$ cat config.mk
export PLATFORM = ihp-sg13g2
export DESIGN_NAME = serial_adder_seq
export DESIGN_NICKNAME = d
export VERILOG_FILES = /design/src/rtl/serial_adder_seq.sv
export SDC_FILE = /design/constraint.sdc
export NUM_CORES = 1
export LEC_CHECK = 0
export BUFFER_PORTS_ARGS = -buffer_cell sg13g2_buf_2
export CORE_MARGIN = 20
export CORE_UTILIZATION = 42
export CTS_CLUSTER_SIZE = 6
export DETAILED_ROUTE_END_ITERATION = 16
export PLACE_DENSITY_LB_ADDON = 0.3
export REMOVE_ABC_BUFFERS = 1
export SYNTH_ARGS = -nofsm -noshare
export SYNTH_HDL_FRONTEND = slang
export SYNTH_SLANG_ARGS = --single-unit
$ cat constraint.sdc
create_clock -name clk -period 1.4 [get_ports clk]
set_clock_uncertainty 0.2 [all_clocks]
set_input_delay 0.28 -clock clk [delete_from_list [all_inputs] [get_ports clk]]
set_output_delay 0.28 -clock clk [all_outputs]
set_load 0.005 [all_outputs]
$ cat src/rtl/serial_adder_seq.sv
// Digit-serial adder/subtractor: operands captured on start, processed LSB-first
// DIGIT_WIDTH bits per clock through a registered carry, result flagged by a done pulse.
module serial_adder_seq #(
  parameter int unsigned DATA_WIDTH  = 8,
  parameter int unsigned DIGIT_WIDTH = 1
) (
  input  logic                  clk,
  input  logic                  reset_n,
  input  logic                  start,
  input  logic                  sub,
  input  logic                  cin,
  input  logic [DATA_WIDTH-1:0] a,
  input  logic [DATA_WIDTH-1:0] b,
  output logic                  busy,
  output logic                  done,
  output logic [DATA_WIDTH-1:0] sum,
  output logic                  cout,
  output logic                  ovf
);

  localparam int unsigned NUM_DIGITS = DATA_WIDTH / DIGIT_WIDTH;
  localparam int unsigned CNT_W      = (NUM_DIGITS > 1) ? $clog2(NUM_DIGITS) : 1;

  if (DATA_WIDTH < 2 || DIGIT_WIDTH == 0 || (DATA_WIDTH % DIGIT_WIDTH) != 0) begin : g_bad_params
    $error("serial_adder_seq: DIGIT_WIDTH must divide DATA_WIDTH (>= 2)");
  end

  typedef enum logic [1:0] {
    ST_IDLE = 2'd0,
    ST_RUN  = 2'd1,
    ST_DONE = 2'd2
  } state_e;

  state_e                  state_q, state_d;
  logic [DATA_WIDTH-1:0]   a_sh_q, a_sh_d;
  logic [DATA_WIDTH-1:0]   b_sh_q, b_sh_d;
  logic [DATA_WIDTH-1:0]   res_q, res_d;
  logic                    carry_q, carry_d;
  logic [CNT_W-1:0]        cnt_q, cnt_d;
  logic [DATA_WIDTH-1:0]   sum_q, sum_d;
  logic                    cout_q, cout_d;
  logic                    ovf_q, ovf_d;
  logic                    busy_q, done_q;

  logic [DIGIT_WIDTH:0]    digit_c;
  logic [DATA_WIDTH-1:0]   res_shift_c;
  logic                    accept_c;
  logic                    last_c;

  // One digit of the ripple: low digits of both shifters plus the held carry.
  assign digit_c = (DIGIT_WIDTH+1)'(a_sh_q[DIGIT_WIDTH-1:0])
                 + (DIGIT_WIDTH+1)'(b_sh_q[DIGIT_WIDTH-1:0])
                 + (DIGIT_WIDTH+1)'(carry_q);

  // New digit enters at the top; the concatenation keeps this legal when one digit spans the word.
  assign res_shift_c = DATA_WIDTH'({digit_c[DIGIT_WIDTH-1:0], res_q} >> DIGIT_WIDTH);
  assign accept_c    = start && (state_q == ST_IDLE || state_q == ST_DONE);
  assign last_c      = (cnt_q == CNT_W'(NUM_DIGITS - 1));

  always_comb begin
    state_d = state_q;
    a_sh_d  = a_sh_q;
    b_sh_d  = b_sh_q;
    res_d   = res_q;
    carry_d = carry_q;
    cnt_d   = cnt_q;
    sum_d   = sum_q;
    cout_d  = cout_q;
    ovf_d   = ovf_q;

    case (state_q)
      ST_IDLE: begin
        if (start) state_d = ST_RUN;
      end
      ST_RUN: begin
        a_sh_d  = a_sh_q >> DIGIT_WIDTH;
        b_sh_d  = b_sh_q >> DIGIT_WIDTH;
        res_d   = res_shift_c;
        carry_d = digit_c[DIGIT_WIDTH];
        cnt_d   = cnt_q + CNT_W'(1);
        if (last_c) begin
          // Sign-bit overflow form covers every digit width, including carry-in/out XOR at width 1.
          sum_d   = res_shift_c;
          cout_d  = digit_c[DIGIT_WIDTH];
          ovf_d   = (a_sh_q[DIGIT_WIDTH-1] == b_sh_q[DIGIT_WIDTH-1]) &&
                    (digit_c[DIGIT_WIDTH-1] != a_sh_q[DIGIT_WIDTH-1]);
          cnt_d   = '0;
          state_d = ST_DONE;
        end
      end
      ST_DONE: begin
        state_d = start ? ST_RUN : ST_IDLE;
      end
      default: begin
        state_d = ST_IDLE;
      end
    endcase

    if (accept_c) begin
      a_sh_d  = a;
      b_sh_d  = sub ? ~b : b;
      carry_d = sub | cin;
      cnt_d   = '0;
    end
  end

  always_ff @(posedge clk or negedge reset_n) begin
    if (!reset_n) begin
      state_q <= ST_IDLE;
      a_sh_q  <= '0;
      b_sh_q  <= '0;
      res_q   <= '0;
      carry_q <= 1'b0;
      cnt_q   <= '0;
      sum_q   <= '0;
      cout_q  <= 1'b0;
      ovf_q   <= 1'b0;
      busy_q  <= 1'b0;
      done_q  <= 1'b0;
    end else begin
      state_q <= state_d;
      a_sh_q  <= a_sh_d;
      b_sh_q  <= b_sh_d;
      res_q   <= res_d;
      carry_q <= carry_d;
      cnt_q   <= cnt_d;
      sum_q   <= sum_d;
      cout_q  <= cout_d;
      ovf_q   <= ovf_d;
      busy_q  <= (state_d == ST_RUN);
      done_q  <= (state_d == ST_DONE);
    end
  end

  assign busy = busy_q;
  assign done = done_q;
  assign sum  = sum_q;
  assign cout = cout_q;
  assign ovf  = ovf_q;

endmodule

== Yosys cells after proc, flatten, opt, wreduce, memory -nomap -nowiden ==
Cells that the tools add are included.
Operators by class
  bitwise operators: 2
  mux-type cells: 14
  equal/unequal tests: 7
  add/subtract/negate cells: 3
  reduce and logical (&&, ||, !) cells: 6
Operator list (number)
  8-bit 2-to-1 mux: 5
  3-bit 2-to-1 mux: 3
  8-bit inverter: 1
  2-bit one-hot mux with 3 select lines: 1
  2-bit by 1-bit equality test with 1-bit output (second input constant): 2
  2-bit equality test (second input constant): 2
  2-bit 2-to-1 mux: 2
  3-bit by 1-bit adder with 3-bit output (second input constant): 1
  3-bit equality test (second input constant): 1
  1-bit 2-to-1 mux: 3
  1-bit by 1-bit adder with 2-bit output: 1
  2-bit by 1-bit adder with 2-bit output: 1
  1-bit logical AND: 2
  2-bit zero test: 1
  2-bit AND reduction: 1
  2-bit nonzero test: 1
  1-bit equality test: 1
  1-bit logical OR: 1
  1-bit inequality test: 1
  1-bit bitwise OR: 1
Storage, ports and cells
  bits of input ports: 21
  word-level logic and storage cells: 43
  output and inout port bits: 12
  flip-flop bits (word level): 42

== Depth between registers and ports, before layout ==
Gate-level depths: netlist of the first run.
  word-level depth: 4
  gate-level depth with buffers: 5
  depth with buffers taken out: 3

== Worst setup path before layout of the first run ==
No wires, ideal clock.
  path type: flip-flop to flip-flop
  start: reg state_q[0]
  end: reg res_q[7]
  setup time: 122 ps
  buffers on the path: 2
  arrival time: 680 ps
  stages on the path, launching flop included: 5
  period minus slack after synthesis: 1002 ps
  data required time: 1078 ps
  path slack: 398 ps
  path through: dfrbpq_1 -> nor2b_1 -> buf_4 -> buf_8 -> mux2_1
On the way
  word-level cells in the longest chain between the ends: 1
Ends and longest elaborated chain
  from (decl): RTL line 34  | state_e state_q, state_d;
  from (signal assigned): RTL line 121  | state_q <= state_d;
  2-bit by 1-bit equality test with 1-bit output: RTL line 71  | case (state_q)
  to (signal assigned): RTL line 124  | res_q <= res_d;
  to (decl): RTL line 37  | logic [DATA_WIDTH-1:0] res_q, res_d;
Every way passes these cells.
A chain may end at the register's enable or synchronous reset.

== Worst setup path after layout of the first run ==
  start: reg state_q[0]
  end: reg b_sh_q[1]
On the way
  word-level cells in the longest chain between the ends: 4
  elaborated cells on any way between the ends: 7
  those cells by class: eq/ne: 2; mux: 1; reduce/logical: 4
Ends and longest elaborated chain
  2-bit equality test / 2-bit zero test (equally long branches): RTL line 57  | assign accept_c = start && (state_q == ST_IDLE || state_q == ST_DONE);
  1-bit logical OR: RTL line 57
  1-bit logical AND: RTL line 57
  8-bit 2-to-1 mux / 2-bit nonzero test (equally long branches)
  to (signal assigned): RTL line 123  | b_sh_q <= b_sh_d;
  to (decl): RTL line 36  | logic [DATA_WIDTH-1:0] b_sh_q, b_sh_d;
Several ways; a longest one is shown, not always the timed one.

==> results of run 1 <==
==> cells by family (layout without fill, tap and decap cells) <==
logic type      after synthesis  in the layout  share of synthesized area, %
flops                        39             39                          60.4
compound gates               36             36                          11.3
mux                          18             18                          10.4
xor+xnor                     12             12                          5.51
simple gates                 20             20                          5.85
buf+inv                      23             74                          6.54
==> layer usage <==
layer / global-route usage, % / up-vias / wire (um)
Metal5: 0 / - / 0
Metal2: 11.2 / 519 / 2530
Metal1: - / 644 / -
Metal3: 7.34 / 18 / 2290
Metal4: 0 / 0 / 89
==> state kept, by name (all words and copies together) (netlist names) <==
| signal | flops |
|---|---|
| cnt_q | 3 |
| res_q | 7 |
| done | 1 |
| a_sh_q | 8 |
| sum | 8 |
| state_q | 1 |
| carry_q | 1 |
| cout | 1 |
| b_sh_q | 8 |
| ovf | 1 |
==> through the flow <==
stage	worst slack (ns)	area [um^2]
6_report	0.176	3650
4_1_cts	0.146	3650
3_5_place_dp	0.160	3510
5_1_grt	0.0691	3650
2_1_floorplan	0.149	3040
3_3_place_gp	0.184	3510
==> power by group <==
part           internal (uW)  switching [uW]  total (uW)
combinational            555             428         982
sequential              2210             204        2420
clock                    237             231         468
total                   3010             862        3870
==> cell usage in the layout (no fill, tap or decap) <==
master    count
buf_8         3
o21ai_1      19
nor2b_1       2
nor2_2        1
inv_1        16
a21oi_1       1
a22oi_1      14
nor2_1        3
dfrbpq_1     39
mux2_2        1
buf_4         9
nand2b_2      1
and2_1        1
or3_1         1
nand2b_1      1
nand3_1       4
xnor2_1       4
nand3b_1      1
nand2_1       4
a21o_1        2
buf_1        10
xor2_1        8
nand2_2       1
mux2_1       17
buf_2        36
==> how the worst max path moves through the flow <==
stage          slack [ns]                     to  depth (start not counted)            startpoint
2_1_floorplan        0.15  a_sh_q[0]$_DFFE_PN0P_                          3                 start
3_3_place_gp         0.18  b_sh_q[2]$_DFFE_PN0P_                          4  state_q[0]$_DFF_PN0_
3_5_place_dp         0.16  b_sh_q[2]$_DFFE_PN0P_                          4  state_q[0]$_DFF_PN0_
4_1_cts              0.15  b_sh_q[2]$_DFFE_PN0P_                          4  state_q[0]$_DFF_PN0_
5_1_grt              0.07  b_sh_q[6]$_DFFE_PN0P_                          4  state_q[0]$_DFF_PN0_
6_report             0.18  b_sh_q[1]$_DFFE_PN0P_                          4  state_q[0]$_DFF_PN0_
==> worst reg2reg max path, stage delays in order, from the launching register on <==
cell and delay (ns):
dfrbpq_1 0.24, nor2b_1 0.34, buf_8 0.17, a22oi_1 0.08
o21ai_1 0.06
==> cell type report <==
type                       count  area (um^2)
fill                         402         3540
multi-input combinational     86         1050
timing repair buffer          49          470
sequential                    39         1910
clock buffer                   9          131
clock inverter                 1         5.44
inverter                      15         81.6
==> impl_metrics.csv, run 1 <==
group,metric,value,unit
routing,routed_wirelength,4910,um
clock_network,cts_tree,"done",
worst_setup_path,path_buf_inv,1,
timing,rsz0062_at_grt,"no",
floorplanning,die_w,127,um
min_path,holdPathStages,3,
min_path,hold_class,"primary input to register",
worst_setup_path,crit_path_start_kind,"register",
routing,drt_iter0_markers,54,
logic_synthesis,ys_ff_latch,39,
routing,vias_per_cell,5.93,
logic_synthesis,yosysMostFrequentCell,"dfrbpq_1",
outcome,status,"finished clean",
timing,setup_violations,0,
clock_network,numCtsBuffers,9,
clock_network,cts_buffer_depth,2,
worst_setup_path,max_stage_delay,0.34,ns
floorplanning,initial_core_util,44.0,%
logic_synthesis,synth_top_area_share,60.4,%
finish,final_nets,221,
global_routing,grt_pass1_vias,1306,
worst_setup_path,crit_type,"register to register",
clock_network,h-tree-depth,3,
global_routing,track_usage,4.52,%
global_routing,grt_pass1_wl,7920,um
worst_setup_path,cpMaxStageDelayCell,"nor2b_1",
clock_network,cts_setup_buffers,0,
floorplanning,die_area,16100,um^2
global_routing,grt_max_degree,9,
floorplanning,core_area,7190,um^2
floorplanning,rows,22,
logic_synthesis,synth.area.top_cells,"dfrbpq_1 (60%), mux2_1 (9.7%), o21ai_1 (5.4%), a22oi_1 (4.8%), xor2_1 (3.7%)",
worst_setup_path,crit_fanout,8,
timing,fanout_violations,0,
logic_synthesis,synth_warnings,1,
timing,fmax,0.817,GHz
min_path,hold_end,"a_sh_q[7]$_DFFE_PN0P_",
placed_design,place_hpwl,3760,um
worst_setup_path,crit_family,"simple AND/OR/NAND/NOR gates",
clock_network,path_clk_slew,0.04,ns
logic_synthesis,syn_avg_cell_area,21.4,um^2
min_path,min_from,"a[7]",
global_routing,antenna_found_initial,0,
placed_design,post-place-cells,189,
routing,wl_per_cell,24.7,um
clock_network,clk_latency,0.22,ns
floorplanning,pin_count,33,
logic_synthesis,netlist_instances,148,
clock_network,cts-root-buf,"buf_4",
routing,dr.pass1.iters,4,
finish,diodes,0,
logic_synthesis,syn-cell-area,3160,um^2
power,power_density,1060,nW/um^2
timing,totalNegativeSetupSlack,0,ns
placed_design,routabilityCongestion,0.531,
timing,max-slew-margin-rel,86.4,%
worst_setup_path,reg2reg_slack,0.18,ns
logic_synthesis,yosysTopAreaCell,"dfrbpq_1",
finish,syn2layout_area_growth,15.2,%
power,leakage,0.242,uW
timing,worst_slew_pin_slew,0.342,ns
worst_setup_path,reg2regPathDepth,4,
routing,ant_nets,0,
finish,layout.cells.non_filler,199,
timing,hold_ws,0.0228,ns
global_routing,overflow,0,
floorplanning,die_y,127,um
power,power,3870,uW
floorplanning,taps,0,
worst_setup_path,critical_path_required,1.29,ns
job,max_cap_violations,0,
timing,report.final.slew_viol_count,0,
routing,drc,0,
logic_synthesis,yosys.cell_types.count,25,
clock_network,cts_sinks,39,
routing,vias,1181,
worst_setup_path,rr_endpoint,"b_sh_q[1]$_DFFE_PN0P_",
logic_synthesis,synth_common_cells,"dfrbpq_1 (39), o21ai_1 (19), mux2_1 (17)",
timing,timing.final.crit_share,87.4,%
finish,final_util,50.7,%
finish,drive_gt1_share,26.1,%
timing,min_period,1.22,ns
placed_design,port_buffers,32,
worst_setup_path,regToRegStartpoint,"state_q[0]$_DFF_PN0_",
timing,hold_viol_final,0,
logic_synthesis,ys_seq_area_share,60.4,%
worst_setup_path,cp_cell_sequence,"nor2b_1 > buf_8 > a22oi_1 > o21ai_1",
power,peakVddDrop,4.75,mV
worst_setup_path,end_kind,"register",
logic_synthesis,synthFlopType,"dfrbpq_1",
worst_setup_path,cp_data_arrival_time,1.11,ns
clock_network,cts_hold_buffers,0,
clock_network,ctsResizeCount,0,
(Power assumes the default switching activity.)
==> inputs of run 2 (changes only) <==
--- a/config.mk
+++ b/config.mk
@@ -7,7 +7,7 @@
 export LEC_CHECK = 0
 export BUFFER_PORTS_ARGS = -buffer_cell sg13g2_buf_2
 export CORE_MARGIN = 20
-export CORE_UTILIZATION = 42
+export CORE_UTILIZATION = 30
 export CTS_CLUSTER_SIZE = 6
 export DETAILED_ROUTE_END_ITERATION = 16
 export PLACE_DENSITY_LB_ADDON = 0.3
==> run 2 against run 1 <==
Compared with the run above: final area fell by 1.2%; critical path type unchanged; register-to-register slack improved by 0.03 ns; global-route usage fell by 0.85 points; flip-flop and latch count did not move.
==> impl_metrics.csv, run 2 (synthesized netlist as in run 1, its figures left out) <==
group,metric,value,unit
routing,vias,1117,
finish,drive_gt1_share,25.9,%
timing,worst_slew_pin_slew,0.220,ns
worst_setup_path,cp_data_arrival_time,1.10,ns
global_routing,metal2_usage,8.29,%
clock_network,path_clk_slew,0.04,ns
job,max_cap_violations,0,
placed_design,port_buffers,32,
routing,vias_per_cell,5.67,
clock_network,cts_tree,"done",
worst_setup_path,crit_path_start_kind,"register",
placed_design,place_hpwl,3810,um
clock_network,clk_latency,0.23,ns
timing,fanout_violations,0,
clock_network,cts-root-buf,"buf_4",
placed_design,routabilityCongestion,0.525,
finish,diodes,0,
global_routing,use_metal4,0,%
floorplanning,initial_core_util,31.5,%
timing,report.final.slew_viol_count,0,
routing,drt_iter0_markers,52,
clock_network,cts_sinks,39,
worst_setup_path,end_kind,"register",
timing,min_period,1.19,ns
timing,hold_viol_final,0,
finish,final_nets,219,
floorplanning,taps,0,
routing,wl_per_cell,25.4,um
floorplanning,core_area,10000,um^2
clock_network,cts_buffer_depth,2,
global_routing,use_metal3,6.54,%
global_routing,grt_pass1_vias,1250,
finish,final_cell_mix,"dfrbpq_1 (39), buf_2 (36), o21ai_1 (19), mux2_1 (17), inv_1 (16)",
global_routing,busiest_layer,"Metal2",
worst_setup_path,crit_fanout,6,
timing,timing.final.crit_share,85.2,%
timing,setup_violations,0,
finish,final_common_cell,"dfrbpq_1",
min_path,hold_class,"primary input to register",
timing,max-slew-margin-rel,91.2,%
timing,rsz0062_at_grt,"no",
routing,routed_wirelength,5010,um
floorplanning,pin_count,33,
floorplanning,die_w,143,um
power,power_density,1060,nW/um^2
routing,ant_nets,0,
worst_setup_path,reg2reg_slack,0.21,ns
timing,totalNegativeSetupSlack,0,ns
outcome,status,"finished clean",
floorplanning,die_area,20400,um^2
floorplanning,rows,26,
routing,drc,0,
power,leakage,0.422,uW
floorplanning,die_y,143,um
global_routing,overflow,0,
clock_network,h-tree-depth,3,
worst_setup_path,crit_type,"register to register",
timing,fmax,0.839,GHz
finish,nFillCells,633,
routing,dr.pass1.iters,3,
finish,layout.cells.non_filler,197,
global_routing,grt_max_degree,9,
global_routing,grt_pass1_wl,7830,um
clock_network,numCtsBuffers,9,
placed_design,post-place-cells,187,
clock_network,cts_setup_buffers,0,
power,peakVddDrop,7.99,mV
global_routing,antenna_found_initial,0,
global_routing,track_usage,3.66,%
finish,syn2layout_area_growth,13.8,%
worst_setup_path,critical_path_required,1.31,ns
[run 2: cell count changes in the layout (fill, tap and decap cells not counted), sizes merged]
cell  previous run  this run
buf             58        56
[run 2: area by class of cell]
class,count,area (um^2),share of cell area [%]
clock inverter,1,5.44,0.151
multi-input combinational,86,1050,29.2
timing repair buffer,47,423,11.7
inverter,15,81.6,2.27
clock buffer,9,131,3.63
sequential,39,1910,53.0
[run 2: metal layers]
| layer | wire [um] | part of all wire (%) | vias to the layer above |
|---|---|---|---|
| Metal1 | - | - | 638 |
| Metal5 | 0 | 0 | - |
| Metal2 | 2460 | 49 | 479 |
| Metal3 | 2540 | 51 | 0 |
| Metal4 | 0 | 0 | 0 |
[run 2: power breakdown]
part	internal [uW]	switching [uW]	total, uW
Combinational	514	410	924
Sequential	2210	201	2410
Clock	237	240	478
[run 2: final timing paths]
kind,depth (start not counted),start,end
worst max-delay path,4,done$_DFF_PN0_,sum[0]$_DFFE_PN0P_
worst min-delay path,3,a[7],a_sh_q[7]$_DFFE_PN0P_
worst max register to register,4,done$_DFF_PN0_,sum[0]$_DFFE_PN0P_
worst min register to register,2,b_sh_q[3]$_DFFE_PN0P_,b_sh_q[3]$_DFFE_PN0P_
max in group asynchronous,2,reset_n,sum[1]$_DFFE_PN0P_
min in group asynchronous,1,reset_n,a_sh_q[7]$_DFFE_PN0P_
[run 2: critical path, stage by stage, from the launching register on]
cell and delay, ns:
dfrbpq_1 0.22, nand2b_2 0.17, nor2_2 0.09, buf_1 0.18, mux2_2 0.21
[run 2: what timing repair did]
| action | in CTS | in global routing |
|---|---|---|
| setup endpoints to repair | 0 | 1 |
| hold buffers | 0 | 0 |
| resized for setup | 0 | 1 |
[run 2: stage by stage]
step | total power [uW] | util, % | worst slack (ns) | hold WS [ns] | area [um^2]
2_1_floorplan | 3020 | - | 0.149 | 0.0674 | 3040
3_3_place_gp | 3360 | 34.5 | 0.125 | 0.0907 | 3460
3_5_place_dp | 3380 | 34.5 | 0.119 | 0.0910 | 3460
4_1_cts | 3860 | 35.8 | 0.109 | 0.00724 | 3600
5_1_grt | 4030 | 35.8 | 0.129 | 0.00496 | 3600
6_report | 3820 | 35.8 | 0.208 | 0.0121 | 3600
==> inputs of run 3 (changes only) <==
==> constraint.sdc (replaced) <==
create_clock -name clk -period 1 [get_ports clk]
set_clock_uncertainty 0.2 [all_clocks]
set_input_delay 0.2 -clock clk [delete_from_list [all_inputs] [get_ports clk]]
set_output_delay 0.2 -clock clk [all_outputs]
set_load 0.005 [all_outputs]
==> run 3 against run 2 <==
Compared with the run above: the flow now finishes with violations (negative setup slack); critical path depth did not move; critical path type unchanged; worst hold slack better by 0.019 ns; die area stayed put; sequential share of layout area fell by 6.9 points.
==> impl_metrics.csv, run 3 (synthesized netlist as in run 1, its figures left out) <==
group,metric,value,unit
outcome,status,"finished, violations left",
outcome,violations,"negative setup slack",
routing,drc,0,
worst_setup_path,end_kind,"register",
global_routing,metal2_usage,8.48,%
worst_setup_path,crit_path_start_kind,"register",
clock_network,cts_tree,"done",
floorplanning,die_w,143,um
finish,final_util,41.3,%
power,power,5770,uW
worst_setup_path,regToRegStartpoint,"done$_DFF_PN0_",
worst_setup_path,reg2reg_slack,-0.06,ns
clock_network,cts-root-buf,"buf_4",
routing,wl_metal2,2720,um
timing,min_period,1.06,ns
timing,fmax,0.940,GHz
timing,hold_viol_final,0,
routing,wl_per_cell,22.8,um
routing,vias,1247,
routing,drt_iter0_markers,36,
routing,routed_wirelength,5300,um
clock_network,cts_buffer_depth,2,
worst_setup_path,critical_path_required,0.90,ns
min_path,hold_class,"primary input to register",
floorplanning,rows,26,
worst_setup_path,cp_data_arrival_time,0.97,ns
finish,final_common_cell,"buf_2",
floorplanning,die_area,20400,um^2
worst_setup_path,crit_type,"register to register",
worst_setup_path,crit_fanout,6,
clock_network,numCtsBuffers,9,
global_routing,track_usage,3.77,%
worst_setup_path,crit_family,"simple AND/OR/NAND/NOR gates",
worst_setup_path,reg2regPathDepth,4,
min_path,hold_end,"b_sh_q[3]$_DFFE_PN0P_",
floorplanning,die_y,143,um
finish,drive_gt1_share,29.2,%
timing,rsz0062_at_grt,"yes",
placed_design,place_hpwl,4030,um
global_routing,use_metal4,0,%
timing,timing.final.crit_share,106,%
finish,final_nets,255,
timing,fanout_violations,0,
placed_design,port_buffers,32,
worst_setup_path,cp_cell_sequence,"nand2b_2 > nor2_2 > buf_8 > mux2_2",
finish,final_area,4150,um^2
finish,nFillCells,626,
finish,syn2layout_area_growth,31.1,%
timing,totalNegativeSetupSlack,-0.453,ns
clock_network,cts_sinks,39,
clock_network,h-tree-depth,3,
global_routing,use_metal3,6.78,%
floorplanning,initial_core_util,31.5,%
power,power_density,1390,nW/um^2
placed_design,dpl_cell_area,3720,um^2
worst_setup_path,cpMaxStageDelayCell,"dfrbpq_2",
floorplanning,pin_count,33,
timing,report.final.slew_viol_count,0,
placed_design,routabilityCongestion,0.522,
routing,wl_metal4,19,um
timing,max-slew-margin-rel,90.5,%
min_path,min_from,"b[3]",
worst_setup_path,max_stage_delay,0.19,ns
global_routing,busiest_layer,"Metal2",
worst_setup_path,rr_endpoint,"sum[0]$_DFFE_PN0P_",
routing,ant_nets,0,
timing,layout_setup_ws,-0.0635,ns
routing,dr.pass1.iters,4,
min_path,holdPathStages,4,
timing,setup_violations,13,
global_routing,antenna_found_initial,0,
floorplanning,core_area,10000,um^2
routing,vias_per_cell,5.35,
power,leakage,0.393,uW
worst_setup_path,path_depth,4,
job,max_cap_violations,0,
floorplanning,taps,0,
placed_design,dp_slack,-0.0476,ns
global_routing,grt_pass1_wl,8370,um
finish,diodes,0,
power,peakVddDrop,6.47,mV
routing,route.metal3.wl,2560,um
finish,final_cell_mix,"buf_2 (38), dfrbpq_1 (36), buf_1 (21), o21ai_1 (19), mux2_1 (17)",
clock_network,path_clk_slew,0.04,ns
timing,worst_slew_pin_slew,0.237,ns
worst_setup_path,critPathLaunch,"done$_DFF_PN0_",
global_routing,grt_max_degree,9,
worst_setup_path,path_buf_inv,1,
clock_network,clk_latency,0.22,ns
global_routing,grt_pass1_vias,1368,
global_routing,overflow,0,
[run 3: cell types whose count changed in the layout (fill, tap and decap cells not counted), sizes merged]
cell         before  now
buf              56   81
dlygate4sd3       0   11
[run 3: tightest hold or removal path: stages]
cell	delay [ns]
buf_2	0.06
xor2_1	0.05
a22oi_1	0.07
o21ai_1	0.04
[run 3: through the flow]
stage	std cells	hold WS, ns
floorplan	140	0.0674
detailed placement	208	0.0903
finish	233	0.0308
CTS	234	0.0236
global route	233	0.0226
global placement	208	0.0879
[run 3: area by class of cell]
| class | instances | area (um^2) | share of cell area (%) |
|---|---|---|---|
| flip-flops and latches | 39 | 1920 | 46.2 |
| multi-input cells | 86 | 1050 | 25.3 |
| repair buffers | 83 | 965 | 23.3 |
| clock buffers | 9 | 131 | 3.15 |
| inverters | 15 | 81.6 | 1.97 |
| clock inverters | 1 | 5.44 | 0.131 |
[run 3: worst max-delay path by stage]
stage | to | slack, ns
final | sum[0]$_DFFE_PN0P_ | -0.06
after global routing | sum[0]$_DFFE_PN0P_ | -0.12
after floorplan | res_q[6]$_DFFE_PN0P_ | -0.24
after global placement | b_sh_q[0]$_DFFE_PN0P_ | -0.04
after detailed placement | b_sh_q[5]$_DFFE_PN0P_ | -0.05
after CTS | sum[0]$_DFFE_PN0P_ | -0.04
[run 3: per-layer routing]
layer | up-vias | share of wire (%)
Metal1 | 715 | -
Metal2 | 522 | 51
Metal3 | 10 | 48
Metal4 | 0 | 0.36
Metal5 | - | 0
[run 3: report_power, final]
group / switching [uW] / internal, uW
logic: 668 / 1050
registers: 264 / 3110
clock network: 343 / 333
[run 3: what timing repair did]
item | 4_1_cts | 5_1_grt
gates resized for setup | 8 | 7
cloned | 0 | 0
setup buffers | 5 | 0
setup endpoints to repair | 29 | 31
hold buffers | 11 | 0
pin swaps | 3 | 4
hold endpoints to repair | 11 | 0
